`src/rtl/mem_access.sv`:
```
// Purpose: MEM stage of a 5-stage pipeline; issues one data-memory access per load/store, aligns load data, registers MEM/WB fields.
// Latency: non-memory ops 1 cycle; loads/stores 2 cycles minimum (request cycle + edge after dmem_ready).
// Backpressure: stall held from op arrival until the dmem_ready cycle; upstream inputs must stay stable while stall is high.
// Optional feature: define MEM_MISALIGN_TRAP_EN to trap misaligned H/W accesses instead of issuing them.
module mem_access #(
    parameter int DATA_WIDTH = 32,
    parameter int ADDR_WIDTH = 32
) (
    input  logic                  clk,
    input  logic                  rst,
    input  logic                  ex_valid,
    input  logic                  mem_read,
    input  logic                  mem_write,
    input  logic [2:0]            funct3,
    input  logic [ADDR_WIDTH-1:0] addr,
    input  logic [DATA_WIDTH-1:0] store_data,
    input  logic [DATA_WIDTH-1:0] alu_result,
    input  logic                  memtoreg_in,
    input  logic                  regwrite_in,
    input  logic [4:0]            rd_in,
    output logic                  dmem_req,
    output logic                  dmem_we,
    output logic [ADDR_WIDTH-1:0] dmem_addr,
    output logic [DATA_WIDTH-1:0] dmem_wdata,
    output logic [3:0]            dmem_be,
    input  logic [DATA_WIDTH-1:0] dmem_rdata,
    input  logic                  dmem_ready,
    output logic                  stall,
    output logic                  wb_valid,
    output logic                  memtoreg,
    output logic                  regwrite,
    output logic [4:0]            rd,
    output logic [DATA_WIDTH-1:0] data_i,
    output logic [DATA_WIDTH-1:0] wb_data,
    output logic                  misalign
);

    localparam logic [2:0] F3_B  = 3'b000;
    localparam logic [2:0] F3_H  = 3'b001;
    localparam logic [2:0] F3_BU = 3'b100;
    localparam logic [2:0] F3_HU = 3'b101;

    typedef enum logic {IDLE = 1'b0, BUSY = 1'b1} state_t;

    state_t state, state_nxt;

    // Fields captured when the access is launched; they drive the memory port for its whole life.
    logic [ADDR_WIDTH-1:0] lat_addr;
    logic [2:0]            lat_f3;
    logic [DATA_WIDTH-1:0] lat_sdata;
    logic                  lat_read;
    logic                  lat_write;
    logic [DATA_WIDTH-1:0] lat_alu;
    logic [4:0]            lat_rd;
    logic                  lat_rw;
    logic                  lat_m2r;

    logic                  mem_op;
    logic                  access_ok;
    logic                  start;
    logic                  trap;
    logic [3:0]            be_calc;
    logic [DATA_WIDTH-1:0] wdata_calc;
    logic [4:0]            shamt;
    logic [DATA_WIDTH-1:0] shifted;
    logic [DATA_WIDTH-1:0] load_val;

    assign mem_op = mem_read | mem_write;

`ifdef MEM_MISALIGN_TRAP_EN
    // Halfwords must be 2-byte aligned, words 4-byte aligned; anything else is refused.
    assign access_ok = !(((funct3[1:0] == 2'b01) && addr[0]) ||
                         ((funct3[1:0] == 2'b10) && (addr[1:0] != 2'b00)));
`else
    // Every access is issued; lane selection uses the low address bits as given.
    assign access_ok = 1'b1;
`endif

    assign start = (state == IDLE) && ex_valid && mem_op && access_ok;
    assign trap  = (state == IDLE) && ex_valid && mem_op && !access_ok;

    // State register: reset abandons any outstanding request.
    always_ff @(posedge clk) begin
        if (rst) begin
            state <= IDLE;
        end else begin
            state <= state_nxt;
        end
    end

    // Next state: launch on a permitted memory op, return on the completion pulse.
    always_comb begin
        state_nxt = state;
        case (state)
            IDLE:    if (start)      state_nxt = BUSY;
            BUSY:    if (dmem_ready) state_nxt = IDLE;
            default:                 state_nxt = IDLE;
        endcase
    end

    // Outputs: memory port active only in BUSY; stall covers the launch cycle and the wait.
    always_comb begin
        dmem_req   = (state == BUSY);
        dmem_we    = (state == BUSY) && lat_write;
        dmem_be    = (state == BUSY) ? be_calc : 4'b0000;
        dmem_wdata = (state == BUSY) ? wdata_calc : '0;
        dmem_addr  = {lat_addr[ADDR_WIDTH-1:2], 2'b00};
        stall      = !rst && (start || ((state == BUSY) && !dmem_ready));
    end

    // Launch capture: snapshot the instruction fields on the IDLE->BUSY edge.
    always_ff @(posedge clk) begin
        if (rst) begin
            lat_addr  <= '0;
            lat_f3    <= '0;
            lat_sdata <= '0;
            lat_read  <= 1'b0;
            lat_write <= 1'b0;
            lat_alu   <= '0;
            lat_rd    <= '0;
            lat_rw    <= 1'b0;
            lat_m2r   <= 1'b0;
        end else if (start) begin
            lat_addr  <= addr;
            lat_f3    <= funct3;
            lat_sdata <= store_data;
            lat_read  <= mem_read;
            lat_write <= mem_write;
            lat_alu   <= alu_result;
            lat_rd    <= rd_in;
            lat_rw    <= regwrite_in;
            lat_m2r   <= memtoreg_in;
        end
    end

    // Store lanes: sub-word data is replicated so the enabled lane always carries it.
    always_comb begin
        be_calc    = 4'b1111;
        wdata_calc = lat_sdata;
        case (lat_f3[1:0])
            2'b00: begin
                be_calc    = 4'b0001 << lat_addr[1:0];
                wdata_calc = {(DATA_WIDTH/8){lat_sdata[7:0]}};
            end
            2'b01: begin
                be_calc    = 4'b0011 << {lat_addr[1], 1'b0};
                wdata_calc = {(DATA_WIDTH/16){lat_sdata[15:0]}};
            end
            default: begin
                be_calc    = 4'b1111;
                wdata_calc = lat_sdata;
            end
        endcase
    end

    // Load alignment: bring the addressed byte/half to bit 0, then extend; words pass through.
    always_comb begin
        shamt   = {lat_addr[1:0], 3'b000};
        shifted = dmem_rdata >> shamt;
        case (lat_f3)
            F3_B:    load_val = {{(DATA_WIDTH-8){shifted[7]}}, shifted[7:0]};
            F3_H:    load_val = {{(DATA_WIDTH-16){shifted[15]}}, shifted[15:0]};
            F3_BU:   load_val = {{(DATA_WIDTH-8){1'b0}}, shifted[7:0]};
            F3_HU:   load_val = {{(DATA_WIDTH-16){1'b0}}, shifted[15:0]};
            default: load_val = dmem_rdata;
        endcase
    end

    // MEM/WB register: completions from BUSY, pass-through or trapped ops from IDLE.
    always_ff @(posedge clk) begin
        if (rst) begin
            wb_valid <= 1'b0;
            regwrite <= 1'b0;
            memtoreg <= 1'b0;
            rd       <= '0;
            data_i   <= '0;
            wb_data  <= '0;
        end else begin
            wb_valid <= 1'b0;
            regwrite <= 1'b0;
            if (state == BUSY) begin
                if (dmem_ready) begin
                    wb_valid <= 1'b1;
                    regwrite <= lat_rw && !lat_write;
                    memtoreg <= lat_m2r;
                    rd       <= lat_rd;
                    wb_data  <= lat_alu;
                    data_i   <= lat_read ? load_val : '0;
                end
            end else if (ex_valid && !start) begin
                wb_valid <= 1'b1;
                regwrite <= regwrite_in && !trap;
                memtoreg <= memtoreg_in;
                rd       <= rd_in;
                wb_data  <= alu_result;
                data_i   <= '0;
            end
        end
    end

`ifdef MEM_MISALIGN_TRAP_EN
    // Misalign flag: one-cycle pulse alongside the trapped op's write-back slot.
    always_ff @(posedge clk) begin
        if (rst) begin
            misalign <= 1'b0;
        end else begin
            misalign <= trap;
        end
    end
`else
    assign misalign = 1'b0;
`endif

endmodule

```
`config.mk`:
```
export PLATFORM = ihp-sg13g2
export DESIGN_NAME = mem_access
export DESIGN_NICKNAME = d
export VERILOG_FILES = /design/src/rtl/mem_access.sv
export SDC_FILE = /design/constraint.sdc
export NUM_CORES = 1
export LEC_CHECK = 0
export ABC_AREA = 1
export BUFFER_PORTS_ARGS = -buffer_cell sg13g2_buf_2
export CAP_MARGIN = 10
export CORE_MARGIN = 20
export CORE_UTILIZATION = 54
export DETAILED_ROUTE_END_ITERATION = 8
export PLACE_DENSITY = 0.83
export SYNTH_ARGS = -nofsm -noshare
export SYNTH_HDL_FRONTEND = slang
export SYNTH_SLANG_ARGS = --single-unit
```
`constraint.sdc`:
```
create_clock -name clk -period 1.2 [get_ports clk]
set_clock_uncertainty 0.05 [all_clocks]
set_input_delay 0.12 -clock clk [delete_from_list [all_inputs] [get_ports clk]]
set_output_delay 0.12 -clock clk [all_outputs]
set_load 0.01 [all_outputs]
```
`ihp-sg13g2_excerpts/config.mk`:
```
# From ihp-sg13g2/config.mk (excerpt)
# A value set with ?= is a default, which the design's own settings replace.
export DONT_USE_CELLS += \
sg13g2_lgcp_1 \
sg13g2_sighold \
sg13g2_slgcp_1 \
sg13g2_dfrbp_2
export MIN_ROUTING_LAYER    ?= Metal2
export MAX_ROUTING_LAYER    ?= Metal5
```
`ihp-sg13g2_excerpts/tech.lef`:
```
# From ihp-sg13g2/lef/sg13g2_tech.lef (excerpt)
LAYER Metal1
  TYPE ROUTING ;
  DIRECTION HORIZONTAL ;
  PITCH 0.42 ;
  WIDTH 0.16 ;
END Metal1
LAYER Metal2
  TYPE ROUTING ;
  DIRECTION VERTICAL ;
  PITCH 0.48 ;
  WIDTH 0.20 ;
END Metal2
LAYER Metal3
  TYPE ROUTING ;
  DIRECTION HORIZONTAL ;
  PITCH 0.42 ;
  WIDTH 0.20 ;
END Metal3
LAYER Metal4
  TYPE ROUTING ;
  DIRECTION VERTICAL ;
  PITCH 0.48 ;
  WIDTH 0.20 ;
END Metal4
LAYER Metal5
  TYPE ROUTING ;
  DIRECTION HORIZONTAL ;
  PITCH 0.42 ;
  WIDTH 0.20 ;
END Metal5
# From ihp-sg13g2/lef/sg13g2_stdcell.lef (excerpt)
SITE CoreSite
  CLASS CORE ;
  SIZE 0.48 BY 3.78 ;
END CoreSite
```
`ihp-sg13g2_excerpts/setRC.tcl`:
```
# From ihp-sg13g2/setRC.tcl (excerpt)
# Resistance in kohm and capacitance in pF, per um of wire. Final timing uses extracted values instead.
set_layer_rc -layer Metal2 -resistance 2.53519E-03 -capacitance 1.69121E-04
set_layer_rc -layer Metal3 -resistance 1.54329E-03 -capacitance 1.82832E-04
set_layer_rc -layer Metal4 -resistance 6.31424E-04 -capacitance 1.66454E-04
set_layer_rc -layer Metal5 -resistance 6.84051E-04 -capacitance 8.57431E-05
set_wire_rc -signal -resistance 2.07259E-03 -capacitance 1.73072E-04
set_wire_rc -clock -resistance 2.48603E-03 -capacitance 1.44812E-04
```
`ihp-sg13g2_excerpts/cells.lib`:
```
/* Parts of the Liberty data used for synthesis and timing (excerpt, values as in the source). It
   holds, for a selection of cell families, the type with the most instances after synthesis of run
   1. Some cells of the worst setup path after layout of run 1 are included. Some of that path's
   arcs have their delay table, with only the index points near the path's slews and loads. Of an
   arc's conditions, only those that set its delay on the path are kept. Everything else is left
   out. */
/* ihp-sg13g2/lib/sg13g2_stdcell_typ_1p20V_25C.lib */
library (sg13g2_stdcell_typ_1p20V_25C) {
  delay_model : table_lookup;
  capacitive_load_unit (1,pf);
  leakage_power_unit : "1pW";
  time_unit : "1ns";
  voltage_unit : "1V";
  nom_temperature : 25;
  nom_voltage : 1.2;
  operating_conditions (sg13g2_stdcell_typ_1p20V_25C) {
    process : 1;
    temperature : 25;
    voltage : 1.2;
  }
  lu_table_template (TIMING_DELAY_7x7ds1) {
    variable_1 : input_net_transition;
    variable_2 : total_output_net_capacitance;
  }
  cell (sg13g2_a21oi_1) {
    area : 9.072;
    cell_leakage_power : 114.477;
    pin (Y) {
      direction : "output";
      function : "!((A1*A2)+B1)";
    }
    pin (A1) {
      direction : "input";
      capacitance : 0.00301392;
    }
    pin (A2) {
      direction : "input";
      capacitance : 0.00304949;
    }
    pin (B1) {
      direction : "input";
      capacitance : 0.00287829;
    }
  }
  cell (sg13g2_a21oi_2) {
    area : 14.5152;
    pin (Y) {
      direction : "output";
      function : "!((A1*A2)+B1)";
      timing () {
        related_pin : "B1";
        timing_sense : negative_unate;
        timing_type : combinational;
        when : "(A1 * !A2)";
        cell_fall (TIMING_DELAY_7x7ds1) {
          index_1 ("0.0966, 0.174, 0.3294");
          index_2 ("0.001, 0.0468");
          values ( \
            "0.0394624, 0.119988", \
            "0.0497939, 0.154382", \
            "0.0622819, 0.205823" \
          );
        }
      }
    }
    pin (A1) {
      direction : "input";
      capacitance : 0.00581304;
    }
    pin (A2) {
      direction : "input";
      capacitance : 0.00608028;
    }
    pin (B1) {
      direction : "input";
      capacitance : 0.00564011;
    }
  }
  cell (sg13g2_buf_2) {
    area : 9.072;
    pin (X) {
      direction : "output";
      function : "A";
      timing () {
        related_pin : "A";
        timing_sense : positive_unate;
        timing_type : combinational;
        cell_fall (TIMING_DELAY_7x7ds1) {
          index_1 ("0.0186, 0.0966, 0.174");
          index_2 ("0.001, 0.0468");
          values ( \
            "0.0610477, 0.122568", \
            "0.0973287, 0.160149", \
            "0.121182, 0.185907" \
          );
        }
      }
    }
    pin (A) {
      direction : "input";
      capacitance : 0.00261926;
    }
  }
  cell (sg13g2_dfrbpq_1) {
    area : 48.9888;
    cell_leakage_power : 510.516;
    pin (Q) {
      direction : "output";
      function : "IQ";
    }
    pin (CLK) {
      direction : "input";
      capacitance : 0.00276968;
    }
    pin (D) {
      direction : "input";
      capacitance : 0.00141962;
    }
    pin (RESET_B) {
      direction : "input";
      capacitance : 0.00508666;
    }
    ff (IQ,IQN) {
      clear : "RESET_B'";
      clocked_on : "CLK";
      next_state : "D";
    }
  }
  cell (sg13g2_dfrbpq_2) {
    area : 50.8032;
    pin (Q) {
      direction : "output";
      function : "IQ";
      timing () {
        related_pin : "CLK";
        timing_sense : non_unate;
        timing_type : rising_edge;
        cell_rise (TIMING_DELAY_7x7ds1) {
          index_1 ("0.0186, 0.0966");
          index_2 ("0.001, 0.0468");
          values ( \
            "0.167479, 0.239245", \
            "0.205028, 0.276785" \
          );
        }
      }
    }
    pin (CLK) {
      direction : "input";
      capacitance : 0.00277906;
    }
    pin (D) {
      direction : "input";
      capacitance : 0.00142328;
    }
    pin (RESET_B) {
      direction : "input";
      capacitance : 0.00513072;
    }
    ff (IQ,IQN) {
      clear : "RESET_B'";
      clocked_on : "CLK";
      next_state : "D";
    }
  }
  cell (sg13g2_inv_2) {
    area : 7.2576;
    pin (Y) {
      direction : "output";
      function : "!(A)";
      timing () {
        related_pin : "A";
        timing_sense : negative_unate;
        timing_type : combinational;
        cell_fall (TIMING_DELAY_7x7ds1) {
          index_1 ("0.0186, 0.0966, 0.174");
          index_2 ("0.001, 0.0468");
          values ( \
            "0.0173028, 0.0716669", \
            "0.0342181, 0.117249", \
            "0.0429622, 0.15119" \
          );
        }
      }
    }
    pin (A) {
      direction : "input";
      capacitance : 0.00567488;
    }
  }
  cell (sg13g2_nand2_1) {
    area : 7.2576;
    cell_leakage_power : 81.2456;
    pin (Y) {
      direction : "output";
      function : "!(A*B)";
    }
    pin (A) {
      direction : "input";
      capacitance : 0.00288593;
    }
    pin (B) {
      direction : "input";
      capacitance : 0.00297812;
    }
  }
  cell (sg13g2_nor2_2) {
    area : 10.8864;
    pin (Y) {
      direction : "output";
      function : "!(A+B)";
      timing () {
        related_pin : "A";
        timing_sense : negative_unate;
        timing_type : combinational;
        cell_rise (TIMING_DELAY_7x7ds1) {
          index_1 ("0.0186, 0.0966");
          index_2 ("0.0234, 0.039, 0.0648");
          values ( \
            "0.106203, 0.15156, 0.226241", \
            "0.136898, 0.183051, 0.258155" \
          );
        }
      }
    }
    pin (A) {
      direction : "input";
      capacitance : 0.00580332;
    }
    pin (B) {
      direction : "input";
      capacitance : 0.00560432;
    }
  }
  cell (sg13g2_o21ai_1) {
    area : 9.072;
    pin (Y) {
      direction : "output";
      function : "!((A1+A2)*B1)";
      timing () {
        related_pin : "A2";
        timing_sense : negative_unate;
        timing_type : combinational;
        cell_rise (TIMING_DELAY_7x7ds1) {
          index_1 ("0.0186, 0.0966, 0.174");
          index_2 ("0.001, 0.0234");
          values ( \
            "0.0584838, 0.216364", \
            "0.0878974, 0.251992", \
            "0.108542, 0.286795" \
          );
        }
      }
    }
    pin (A1) {
      direction : "input";
      capacitance : 0.00337155;
    }
    pin (A2) {
      direction : "input";
      capacitance : 0.0033406;
    }
    pin (B1) {
      direction : "input";
      capacitance : 0.00320963;
    }
  }
}
```
# Cells and area after synthesis of run 1, for the excerpt's cell types
# synth_cells_by_type
cell_type	count	area_um2
a21oi_1	220	1995.8
nand2_1	200	1451.5
dfrbpq_1	181	8867.0
o21ai_1	123	1115.9
buf_2	29	263.1
a21oi_2	18	261.3
nor2_2	6	65.3
inv_2	3	21.8
types not in the excerpt (16)	348	2940.5
total	1128	16982.2

# Slew, load and delay along the final worst setup path of run 1
# With extracted wires. A load is pins plus wire; the timer also models wire resistance, so a delay can differ from the table's value at that load.
# layout_launch
kind	register to output
launch_clk_at_ns	0.3639
# layout_arcs
cell_type	pins	edge_in_out	wire_delay_in_ns	input_slew_ns	fanout	load_pF	cell_delay_ns	out_arrival_ns
dfrbpq_2	CLK->Q	rise->rise	0.0000	0.0264	3	0.0229	0.2054	0.5693
inv_2	A->Y	rise->fall	0.0003	0.0583	2	0.0094	0.0386	0.6082
nor2_2	A->Y	fall->rise	0.0001	0.0264	3	0.0260	0.1165	0.7247
inv_2	A->Y	rise->fall	0.0006	0.1237	3	0.0112	0.0577	0.7830
o21ai_1	A2->Y	fall->rise	0.0001	0.0393	2	0.0185	0.1912	0.9742
a21oi_2	B1->Y	rise->fall	0.0001	0.2106	1	0.0101	0.0753	1.0496
buf_2	A->X	fall->fall	0.0002	0.0672	1	0.0143	0.1017	1.1514
# layout_capture
arrival_time_ns	1.1517
t_required_ns	1.0300
path_slack_ns	-0.1217

==> results of run 1 <==
-- how the worst max path moves through the flow --
| stage | endpoint | depth (start not counted) | start | slack (ns) |
|---|---|---|---|---|
| after floorplan | data_i[21] | 10 | dmem_req | 0.09 |
| after global placement | wb_data[13] | 9 | mem_write | -0.01 |
| after detailed placement | lat_alu[10] | 11 | mem_write | -0.08 |
| after CTS | dmem_wdata[31] | 5 | lat_f3[1] | -0.1 |
| after global routing | dmem_wdata[27] | 7 | lat_f3[1] | -0.19 |
| final | dmem_be[0] | 6 | lat_f3[0] | -0.12 |
-- per-layer routing --
| metal | global-route usage | vias to the layer above | wire length, um |
|---|---|---|---|
| Metal1 | - | 5045 | - |
| Metal5 | 0 | - | 9 |
| Metal2 | 0.347 | 4755 | 25400 |
| Metal3 | 0.185 | 505 | 19200 |
| Metal4 | 0.0113 | 2 | 3630 |
-- flip-flops by register name (all words and copies together), names as in the netlist --
signal / count
data_i: 32
lat_addr: 32
lat_alu: 32
lat_sdata: 32
wb_data: 32
lat_rd: 5
rd: 5
lat_f3: 3
dmem_req: 1
lat_m2r: 1
lat_read: 1
lat_rw: 1
lat_write: 1
memtoreg: 1
regwrite: 1
wb_valid: 1
-- synthesized netlist by cell type, types with 18 or more instances --
| library cell | count |
|---|---|
| a21oi_1 | 220 |
| nand2_1 | 200 |
| dfrbpq_1 | 181 |
| o21ai_1 | 123 |
| inv_1 | 94 |
| buf_1 | 74 |
| nor2b_1 | 39 |
| nand3_1 | 30 |
| nor2_1 | 30 |
| buf_2 | 29 |
| nand2_2 | 28 |
| a21oi_2 | 18 |
-- layout make-up --
| class | instances | share of cell area |
|---|---|---|
| repair buffers | 584 | 0.261 |
| tie cells | 184 | 0.0522 |
| clock inverters | 11 | 0.00234 |
| multi-input cells | 726 | 0.256 |
| clock buffers | 49 | 0.0588 |
| inverters | 99 | 0.0229 |
| flip-flops and latches | 181 | 0.347 |
-- critical path: cells and delay by family (launching register included) --
family,cells,cell delay (ns)
compound gates,2,0.27
buf+inv,3,0.20
flops,1,0.21
simple gates,1,0.12
-- power groups by stage --
stage / clock, mW / combinational (mW) / sequential [mW]
2_1_floorplan: 0 / 1.01 / 8.82
3_3_place_gp: 0 / 1.67 / 8.85
3_5_place_dp: 0 / 1.70 / 8.86
4_1_cts: 5.94 / 2.06 / 8.80
5_1_grt: 6.21 / 2.43 / 8.83
6_report: 5.92 / 2.24 / 8.81
-- what timing repair did --
action                                 CTS  global route
resized for setup                       62            56
gates cloned                             0             0
hold buffers                           118             1
pin swaps                               12            18
endpoints found under the hold margin  150             1
setup endpoints to repair               57           117
setup buffers                           15            13
-- per-stage QoR --
stage,power (mW),utilization
floorplan,9.84,-
global placement,10.5,0.692
detailed placement,10.6,0.693
CTS,16.8,0.818
global route,17.5,0.831
finish,17.0,0.831
-- cells in the final DEF (no fill, tap or decap), drive strengths merged --
master / n
tielo: 3
o21ai: 123
nand3: 30
dlygate4sd3: 117
nor2: 36
buf: 516
a221oi: 8
nor3: 1
inv: 110
nor2b: 39
nand2: 228
a22oi: 16
dfrbpq: 181
nand2b: 7
a21oi: 238
tiehi: 181
-- kinds of logic (layout without fill, tap and decap cells) --
group,count (synthesis),after routing,share of synthesized area
buf+inv,219,743,0.100
simple gates,341,341,0.161
flops,181,181,0.522
other cells,2,184,0.000855
compound gates,385,385,0.216
==> summary.md, run 1 <==
| Metric | Value |
|---|---|
| Synth Warn # | `1` |
| Worst Hold End | `data_i[31]` |
| Initial DRC count | `747` |
| Worst-Skew Late Latency | `0.37 ns` |
| Die X | `217 um` |
| Post-layout min period | `1.32 ns` |
| Routed length per instance | `26.3 um` |
| Core ar. | `30800 um2` |
| Period Utilization, post-route | `1.10` |
| Most common cell on crit path | `inv_2` |
| Final ANT Viol Nets | `0` |
| Worst endpoint required time | `1.03 ns` |
| R2R setup slack | `-0.10 ns` |
| GR Overflow Total | `0` |
| Fillers | `1096` |
| PnR worst setup slack | `-0.122 ns` |
| Clock slew at reported path FFs | `0.03 ns` |
| Reg2reg path depth | `11` |
| Reg-to-reg startpoint | `lat_addr[1]` |
| LEAKAGE | `574 nW` |
| Post-DP HPWL | `33400 um` |
| Final setup fails | `50` |
| Critical path type | `reg2out` |
| Max-fanout violation count | `1` |
| FMAX | `757 MHz` |
| CP Max Fanout | `3` |
| Final WL | `48300 um` |
| Max-Cap Viols | `0` |
| Critical Path Max Stage Delay | `0.21 ns` |
| Area leader, netlist | `dfrbpq_1` |
| Status | `finished with violations` |
| Unrepaired setup endpoints after global routing | `true` |
| H-Tree Depth | `5` |
| Avg Cell Area, Syn | `15.1 um2` |
| Num CTS Buffers | `49` |
| Clock share of power | `0.349` |
| Layout cell share with drive strength beyond 1 | `0.287` |
| TritonCTS clock tree | `done` |
| Global-route wire length before repair | `72100 um` |
| Sequential area share after synthesis | `0.522` |
| Pins Over Slew Limit | `0` |
| Synth top area share | `0.522` |
| PwrDens | `663 nW/um2` |
| Startpoint Class | `flip-flop` |
| RR Endpoint | `data_i[17]` |
| Gate Count Post-Synth | `1128` |
| Worst Setup End Kind | `output port` |
| Crit path max-delay cell type | `dfrbpq_2` |
| Sequential share of power | `0.519` |
| Psw | `3.29 mW` |
| Syn-to-layout area delta | `50.7%` |
| Hold WS | `0.0268 ns` |
| Via count | `10307` |
| Vias in the first global route | `10153` |
| Area after DPL | `21300 um2` |
| Overall routing resource usage | `0.131` |
| Dpl cells | `1632` |
| Via/cell ratio | `5.62` |
| Root Driver | `buf_8` |
| Well Taps | `0` |
| Maximum VDD drop | `14.8 mV` |
| Largest net degree at the start of global routing | `17` |
| Multi-input logic area | `6560 um2` |
| Synthesized area | `17000 um2` |
| Initial Util | `0.551` |
| Slew margin rel. | `0.904` |
| Pre-CTS WS | `-0.0780 ns` |
| Height of the die | `217 um` |
| Hold WC Path Type | `in2reg` |
| FF+latch area | `8880 um2` |
| Worst slew pin tran | `0.241 ns` |
| CTS Buffer Depth | `3` |
| DR pass1 iterations | `5` |
| Non-Filler Instances | `1834` |
| Final Hold Fails | `0` |
| Worst-path cell chain | `inv_2 > nor2_2 > inv_2 > o21ai_1 > a21oi_2 > buf_2` |
| Seq cells post-synth | `181` |
| Initial antenna violation count | `0` |
| Combinational Power Share | `0.132` |
| Post-route cell area | `25600 um2` |
| Ant diodes | `0` |
| HP Start | `dmem_rdata[31]` |
| Internal power | `13.7 mW` |
| I/O pin count | `288` |
| Failing checks | `fanout limit, setup timing` |
| Die area | `47200 um2` |
| Routability Congestion | `0.592` |
| Layout Nets | `1969` |
| Dominant synthesized flop cell | `dfrbpq_1` |
| Synth top area cells | `dfrbpq_1 52%, a21oi_1 12%, nand2_1 8.5%` |
| IO Port Bufs | `284` |
| Netlist cell types | `24` |
| Site row count | `46` |
| CTS Sinks | `181` |
| Hold-critical path depth | `5` |
| Sw Share | `0.194` |
| Arr. time, crit path | `1.15 ns` |
| Setup_tns | `-2.90 ns` |
| # DRC | `0` |
No activity file was read; power rests on OpenSTA's default activity.
==> run 2: changes to the inputs <==
--- a/config.mk
+++ b/config.mk
@@ -12,6 +12,7 @@
 export CORE_UTILIZATION = 54
 export DETAILED_ROUTE_END_ITERATION = 8
 export PLACE_DENSITY = 0.83
+export RECOVER_POWER = 25
 export SYNTH_ARGS = -nofsm -noshare
 export SYNTH_HDL_FRONTEND = slang
 export SYNTH_SLANG_ARGS = --single-unit
==> run 2 against run 1 <==
  * Combinational power about the same
  * Register-to-register slack about the same
  * Highest routed layer unchanged
  * Flip-flop and latch count unchanged
  * Cell count unchanged
  * The run still ends with fanout limit, setup timing unresolved
  * Core utilization down 0.43 points
  * Worst hold slack about the same
  * Non-clock buffer count unchanged
==> summary.md, run 2 (same netlist as run 1, synthesis figures left out) <==
| Metric | Value |
|---|---|
| Final ANT Viol Nets | `0 (unchanged)` |
| Setup_tns | `-3.24 ns (was -2.90 ns)` |
| CTS Buffer Depth | `3 (unchanged)` |
| Layout cell share with drive strength beyond 1 | `0.252 (was 0.287)` |
| Non-Filler Instances | `1834 (unchanged)` |
| TritonCTS clock tree | `done (unchanged)` |
| Buf+Inv Stages, Crit Path | `3 (unchanged)` |
| Hold WS | `0.0268 ns (about the same)` |
| Most frequent cells in the layout | `257 x buf_2, 212 x a21oi_1, 182 x nand2_1, 181 x tiehi, 177 x dfrbpq_1 (was 316 x buf_2, 212 x a21oi_1, 181 x nand2_1, 181 x tiehi, 176 x dfrbpq_1)` |
| Ant diodes | `0 (unchanged)` |
| H-Tree Depth | `5 (unchanged)` |
| Internal power | `13.7 mW (about the same)` |
| Initial DRC count | `746 (was 747)` |
| Sw Share | `0.194 (about the same)` |
| Num CTS Buffers | `49 (unchanged)` |
| Arr. time, crit path | `1.15 ns (about the same)` |
| Via count | `10344 (was 10307)` |
| Well Taps | `0 (unchanged)` |
| GR Overflow Total | `0 (unchanged)` |
| Worst slew pin tran | `0.241 ns (about the same)` |
| LEAKAGE | `571 nW (was 574 nW)` |
| Period Utilization, post-route | `1.10 (about the same)` |
| Post-DP HPWL | `33400 um (unchanged)` |
| Finished Core Util | `0.827 (was 0.831)` |
| Initial Util | `0.551 (unchanged)` |
| Crit-path leading delay family | `buffers and inverters (was compound AO/OA/AOI/OAI gates)` |
| Most common cell on crit path | `buf_4 (was inv_2)` |
| Root Driver | `buf_8 (unchanged)` |
| Status | `finished with violations (unchanged)` |
| Max-Cap Viols | `0 (unchanged)` |
| Final setup fails | `72 (was 50)` |
| Failing checks | `fanout limit, setup timing (unchanged)` |
| Critical Path Max Stage Delay | `0.22 ns (was 0.21 ns)` |
| Clock share of power | `0.349 (about the same)` |
| Site row count | `46 (unchanged)` |
| Routed length per instance | `26.3 um (about the same)` |
| Most common cell after layout, fill and taps aside | `buf_2 (unchanged)` |
| DR pass1 iterations | `5 (unchanged)` |
| Layout Nets | `1969 (unchanged)` |
| Worst-Skew Late Latency | `0.36 ns (was 0.37 ns)` |
| # DRC | `0 (unchanged)` |
| Crit path max-delay cell type | `dfrbpq_2 (unchanged)` |
| Fillers | `1139 (was 1096)` |
| Height of the die | `217 um (unchanged)` |
| Worst endpoint required time | `1.03 ns (about the same)` |
| Multi-input logic area | `6550 um2 (was 6560 um2)` |
| FMAX | `760 MHz (was 757 MHz)` |
| PwrDens | `665 nW/um2 (was 663 nW/um2)` |
| Core ar. | `30800 um2 (unchanged)` |
| Slew margin rel. | `0.904 (unchanged)` |
| Worst Setup End Kind | `output port (unchanged)` |
| IO Port Bufs | `284 (unchanged)` |
| Routability Congestion | `0.592 (unchanged)` |
| PnR worst setup slack | `-0.116 ns (was -0.122 ns)` |
| Pins Over Slew Limit | `0 (unchanged)` |
| Startpoint Class | `flip-flop (unchanged)` |
| Largest net degree at the start of global routing | `17 (unchanged)` |
| Global-route wire length before repair | `72100 um (unchanged)` |
| Combinational Power Share | `0.131 (was 0.132)` |
| Worst-path cell chain | `buf_4 > buf_4 > nand2_1 > a21oi_1 > buf_2 (was inv_2 > nor2_2 > inv_2 > o21ai_1 > a21oi_2 > buf_2)` |
| Syn-to-layout area delta | `49.9% (was 50.7%)` |
| Pre-CTS WS | `-0.0780 ns (unchanged)` |
| Die X | `217 um (unchanged)` |
| Sequential share of power | `0.520 (was 0.519)` |
| Maximum VDD drop | `14.8 mV (about the same)` |
| Die area | `47200 um2 (unchanged)` |
| Max-fanout violation count | `1 (unchanged)` |
| Unrepaired setup endpoints after global routing | `true (unchanged)` |
| Overall routing resource usage | `0.131 (unchanged)` |
| Dpl cells | `1632 (unchanged)` |
| CTS Sinks | `181 (unchanged)` |
| FF+latch area | `8870 um2 (was 8880 um2)` |
| Psw | `3.28 mW (was 3.29 mW)` |
| Post-layout min period | `1.32 ns (about the same)` |
| Final Hold Fails | `0 (unchanged)` |
| CP Max Fanout | `8 (was 3)` |
| Clock slew at reported path FFs | `0.03 ns (about the same)` |
| Via/cell ratio | `5.64 (was 5.62)` |
| Vias in the first global route | `10153 (unchanged)` |
| Final WL | `48300 um (about the same)` |
| Initial antenna violation count | `0 (unchanged)` |
| Hold WC Path Type | `in2reg (unchanged)` |
| I/O pin count | `288 (unchanged)` |
| Critical path type | `reg2out (unchanged)` |
[run 2: power by group through the flow]
stage               registers, mW  logic [mW]  clock network [mW]
floorplan                    8.82        1.01                   0
global placement             8.85        1.67                   0
detailed placement           8.86        1.70                   0
CTS                          8.80        2.06                5.94
global route                 8.83        2.40                6.21
finish                       8.81        2.21                5.92
[run 2: area by class of cell]
type	instances	area share
clock inverters	11	0.00235
tie cells	184	0.0525
flip-flops and latches	181	0.349
multi-input cells	726	0.257
clock buffers	49	0.0591
repair buffers	584	0.257
inverters	99	0.0230
[run 2: final timing paths]
| kind | from | endpoint | slack (ns) | cells after the start |
|---|---|---|---|---|
| hold / removal | dmem_rdata[31] | data_i[31] | 0.03 | 5 |
| setup / recovery | lat_f3[1] | dmem_wdata[19] | -0.12 | 5 |
| hold reg to reg | lat_alu[18] | lat_alu[18] | 0.25 | 2 |
| setup reg to reg | lat_addr[1] | data_i[17] | -0.10 | 11 |
[run 2: timing repair]
item	4_1_cts	5_1_grt
pin swaps	12	18
gates cloned	0	0
hold buffers	118	1
setup buffers	15	13
setup endpoints to repair	57	117
endpoints found under the hold margin	150	1
gates resized for setup	62	56
[run 2: metal layers]
metal | vias to the layer above | track usage | wire length, um | share of wire
Metal5 | - | 0 | 47 | 0.00097
Metal4 | 6 | 0.0113 | 3750 | 0.078
Metal3 | 516 | 0.185 | 19200 | 0.40
Metal2 | 4779 | 0.347 | 25300 | 0.52
Metal1 | 5043 | - | - | -
[run 2: per-stage QoR]
step / total power, mW / area (um2)
3_5_place_dp: 10.6 / 21300
5_1_grt: 17.4 / 25500
3_3_place_gp: 10.5 / 21300
6_report: 16.9 / 25500
2_1_floorplan: 9.84 / 18300
4_1_cts: 16.8 / 25200
[run 2: worst min-delay path, stage by stage]
cell and delay [ns]:
buf_2 0.08, nand2_1 0.04, nand3_1 0.08, nand2_1 0.04
a21oi_1 0.05
==> run 3: changes to the inputs <==
--- a/config.mk
+++ b/config.mk
@@ -12,7 +12,7 @@
 export CORE_UTILIZATION = 54
 export DETAILED_ROUTE_END_ITERATION = 8
 export PLACE_DENSITY = 0.83
-export RECOVER_POWER = 25
+export SKIP_LAST_GASP = 1
 export SYNTH_ARGS = -nofsm -noshare
 export SYNTH_HDL_FRONTEND = slang
 export SYNTH_SLANG_ARGS = --single-unit
==> run 3 against run 2 <==
  * The run still ends with fanout limit, setup timing unresolved
  * Sequential power about the same
  * Sequential share of layout area shrank 0.082 points
  * Worst setup slack worse by 0.023 ns
  * Core utilization up 0.21 points
  * Global-route usage barely moved
  * Largest cell class unchanged
  * Critical path depth grew 1
  * Flip-flop and latch count unchanged
==> summary.md, run 3 (same netlist as run 1, synthesis figures left out) <==
| Metric | Value |
|---|---|
| Ant diodes | `0 (unchanged)` |
| Most common cell on crit path | `inv_2 (was buf_4)` |
| Initial antenna violation count | `0 (unchanged)` |
| IO Port Bufs | `284 (unchanged)` |
| Final ANT Viol Nets | `0 (unchanged)` |
| Layout Nets | `1968 (was 1969)` |
| Post-layout min period | `1.34 ns (was 1.32 ns)` |
| Final Hold Fails | `0 (unchanged)` |
| FF+latch area | `8880 um2 (was 8870 um2)` |
| Sequential share of power | `0.520 (about the same)` |
| Internal power | `13.7 mW (about the same)` |
| Crit path max-delay cell type | `dfrbpq_2 (unchanged)` |
| Buf+Inv Stages, Crit Path | `3 (unchanged)` |
| Hold WC Path Type | `in2reg (unchanged)` |
| Global-route wire length before repair | `72000 um (was 72100 um)` |
| Height of the die | `217 um (unchanged)` |
| Status | `finished with violations (unchanged)` |
| Pwr Total | `17.0 mW (was 16.9 mW)` |
| Worst Setup End Kind | `output port (unchanged)` |
| Layout cell share with drive strength beyond 1 | `0.284 (was 0.252)` |
| Maximum VDD drop | `14.7 mV (was 14.8 mV)` |
| PnR worst setup slack | `-0.139 ns (was -0.116 ns)` |
| Setup_tns | `-2.66 ns (was -3.24 ns)` |
| Post-DP HPWL | `33400 um (unchanged)` |
| DR pass1 iterations | `5 (unchanged)` |
| Via count | `10339 (was 10344)` |
| Core ar. | `30800 um2 (unchanged)` |
| Sw Share | `0.194 (about the same)` |
| Pre-CTS WS | `-0.0780 ns (unchanged)` |
| Max-Cap Viols | `0 (unchanged)` |
| Via/cell ratio | `5.64 (about the same)` |
| Site row count | `46 (unchanged)` |
| Arr. time, crit path | `1.17 ns (was 1.15 ns)` |
| LEAKAGE | `575 nW (was 571 nW)` |
| Worst-Skew Late Latency | `0.37 ns (was 0.36 ns)` |
| PwrDens | `664 nW/um2 (was 665 nW/um2)` |
| Unrepaired setup endpoints after global routing | `true (unchanged)` |
| Crit-path leading delay family | `compound AO/OA/AOI/OAI gates (was buffers and inverters)` |
| Well Taps | `0 (unchanged)` |
| Psw | `3.28 mW (about the same)` |
| # DRC | `0 (unchanged)` |
| Final WL | `48200 um (was 48300 um)` |
| Num CTS Buffers | `49 (unchanged)` |
| Period Utilization, post-route | `1.12 (was 1.10)` |
| CP Max Fanout | `3 (was 8)` |
| GR Overflow Total | `0 (unchanged)` |
| Worst slew pin tran | `0.241 ns (about the same)` |
| Fillers | `1109 (was 1139)` |
| CTS Sinks | `181 (unchanged)` |
| Routability Congestion | `0.592 (unchanged)` |
| Die area | `47200 um2 (unchanged)` |
| Die X | `217 um (unchanged)` |
| CTS Buffer Depth | `3 (unchanged)` |
| Combinational Power Share | `0.131 (about the same)` |
| Startpoint Class | `flip-flop (unchanged)` |
| Most common cell after layout, fill and taps aside | `buf_2 (unchanged)` |
| Root Driver | `buf_8 (unchanged)` |
| TritonCTS clock tree | `done (unchanged)` |
| I/O pin count | `288 (unchanged)` |
| Multi-input logic area | `6560 um2 (was 6550 um2)` |
| Largest net degree at the start of global routing | `17 (unchanged)` |
| Overall routing resource usage | `0.131 (about the same)` |
| Critical path type | `reg2out (unchanged)` |
| Critical Path Max Stage Delay | `0.21 ns (was 0.22 ns)` |
| Initial Util | `0.551 (unchanged)` |
| Pins Over Slew Limit | `0 (unchanged)` |
| Clock share of power | `0.349 (about the same)` |
| Worst-path cell chain | `inv_2 > nor2_2 > inv_2 > o21ai_1 > a21oi_1 > buf_2 (was buf_4 > buf_4 > nand2_1 > a21oi_1 > buf_2)` |
| Syn-to-layout area delta | `50.3% (was 49.9%)` |
| Routed length per instance | `26.3 um (about the same)` |
| FMAX | `747 MHz (was 760 MHz)` |
| Final setup fails | `51 (was 72)` |
| Worst endpoint required time | `1.03 ns (about the same)` |
| Clock slew at reported path FFs | `0.03 ns (about the same)` |
| Max-fanout violation count | `1 (unchanged)` |
| Most frequent cells in the layout | `316 x buf_2, 211 x a21oi_1, 182 x nand2_1, 181 x tiehi, 176 x dfrbpq_1 (was 257 x buf_2, 212 x a21oi_1, 182 x nand2_1, 181 x tiehi, 177 x dfrbpq_1)` |
| Slew margin rel. | `0.904 (about the same)` |
| Vias in the first global route | `10130 (was 10153)` |
| Failing checks | `fanout limit, setup timing (unchanged)` |
| H-Tree Depth | `5 (unchanged)` |
| Initial DRC count | `770 (was 746)` |
-- run 3: changes by cell type in the layout (fill, tap and decap cells not counted), sizes merged --
cell / change
buf: -1
-- run 3: final cells by class --
class	instances	area share
tie cells	184	0.0523
flip-flops and latches	181	0.348
repair buffers	583	0.259
clock inverters	11	0.00235
inverters	99	0.0228
multi-input cells	726	0.257
clock buffers	49	0.0589
-- run 3: power groups by stage --
stage               clock [mW]  combinational [mW]  sequential [mW]
floorplan                    0                1.01             8.82
global placement             0                1.67             8.85
detailed placement           0                1.70             8.86
CTS                       5.94                2.05             8.80
global route              6.21                2.41             8.83
finish                    5.92                2.22             8.81
-- run 3: routing by layer --
layer	vias up	routed length, um	GRT usage	part of all wire
Metal3	517	19300	0.185	0.40
Metal5	-	14	0	0.00029
Metal2	4774	25200	0.347	0.52
Metal4	6	3710	0.0113	0.077
Metal1	5042	-	-	-
-- run 3: through the flow --
stage | area [um2] | hold WS, ns | std cells | utilization
5_1_grt | 25500 | 0.0129 | 1833 | 0.829
3_3_place_gp | 21300 | 0.235 | 1631 | 0.692
2_1_floorplan | 18300 | 0.169 | 1310 | -
6_report | 25500 | 0.0304 | 1833 | 0.829
4_1_cts | 25200 | 0.00285 | 1824 | 0.818
3_5_place_dp | 21300 | 0.236 | 1632 | 0.693
-- run 3: final timing paths --
check,start,to,slack [ns],cells past startpoint
min reg2reg,lat_alu[18],lat_alu[18],0.25,2
max reg2reg,lat_addr[1],data_i[17],-0.08,11
max,lat_f3[0],dmem_be[2],-0.14,6
min,alu_result[31],lat_alu[31],0.03,4
-- run 3: timing repair --
item,in CTS,in global routing
hold buffers,118,1
endpoints found under the hold margin,150,1
cloned,0,0
resized for setup,61,48
pin swaps,9,14
setup buffers,15,11
setup endpoints to repair,57,117
-- run 3: worst min-delay path, delay by kind of cell --
family          cells  cell delay, ns
compound gates      1            0.07
buf+inv             1            0.06
simple gates        2            0.16
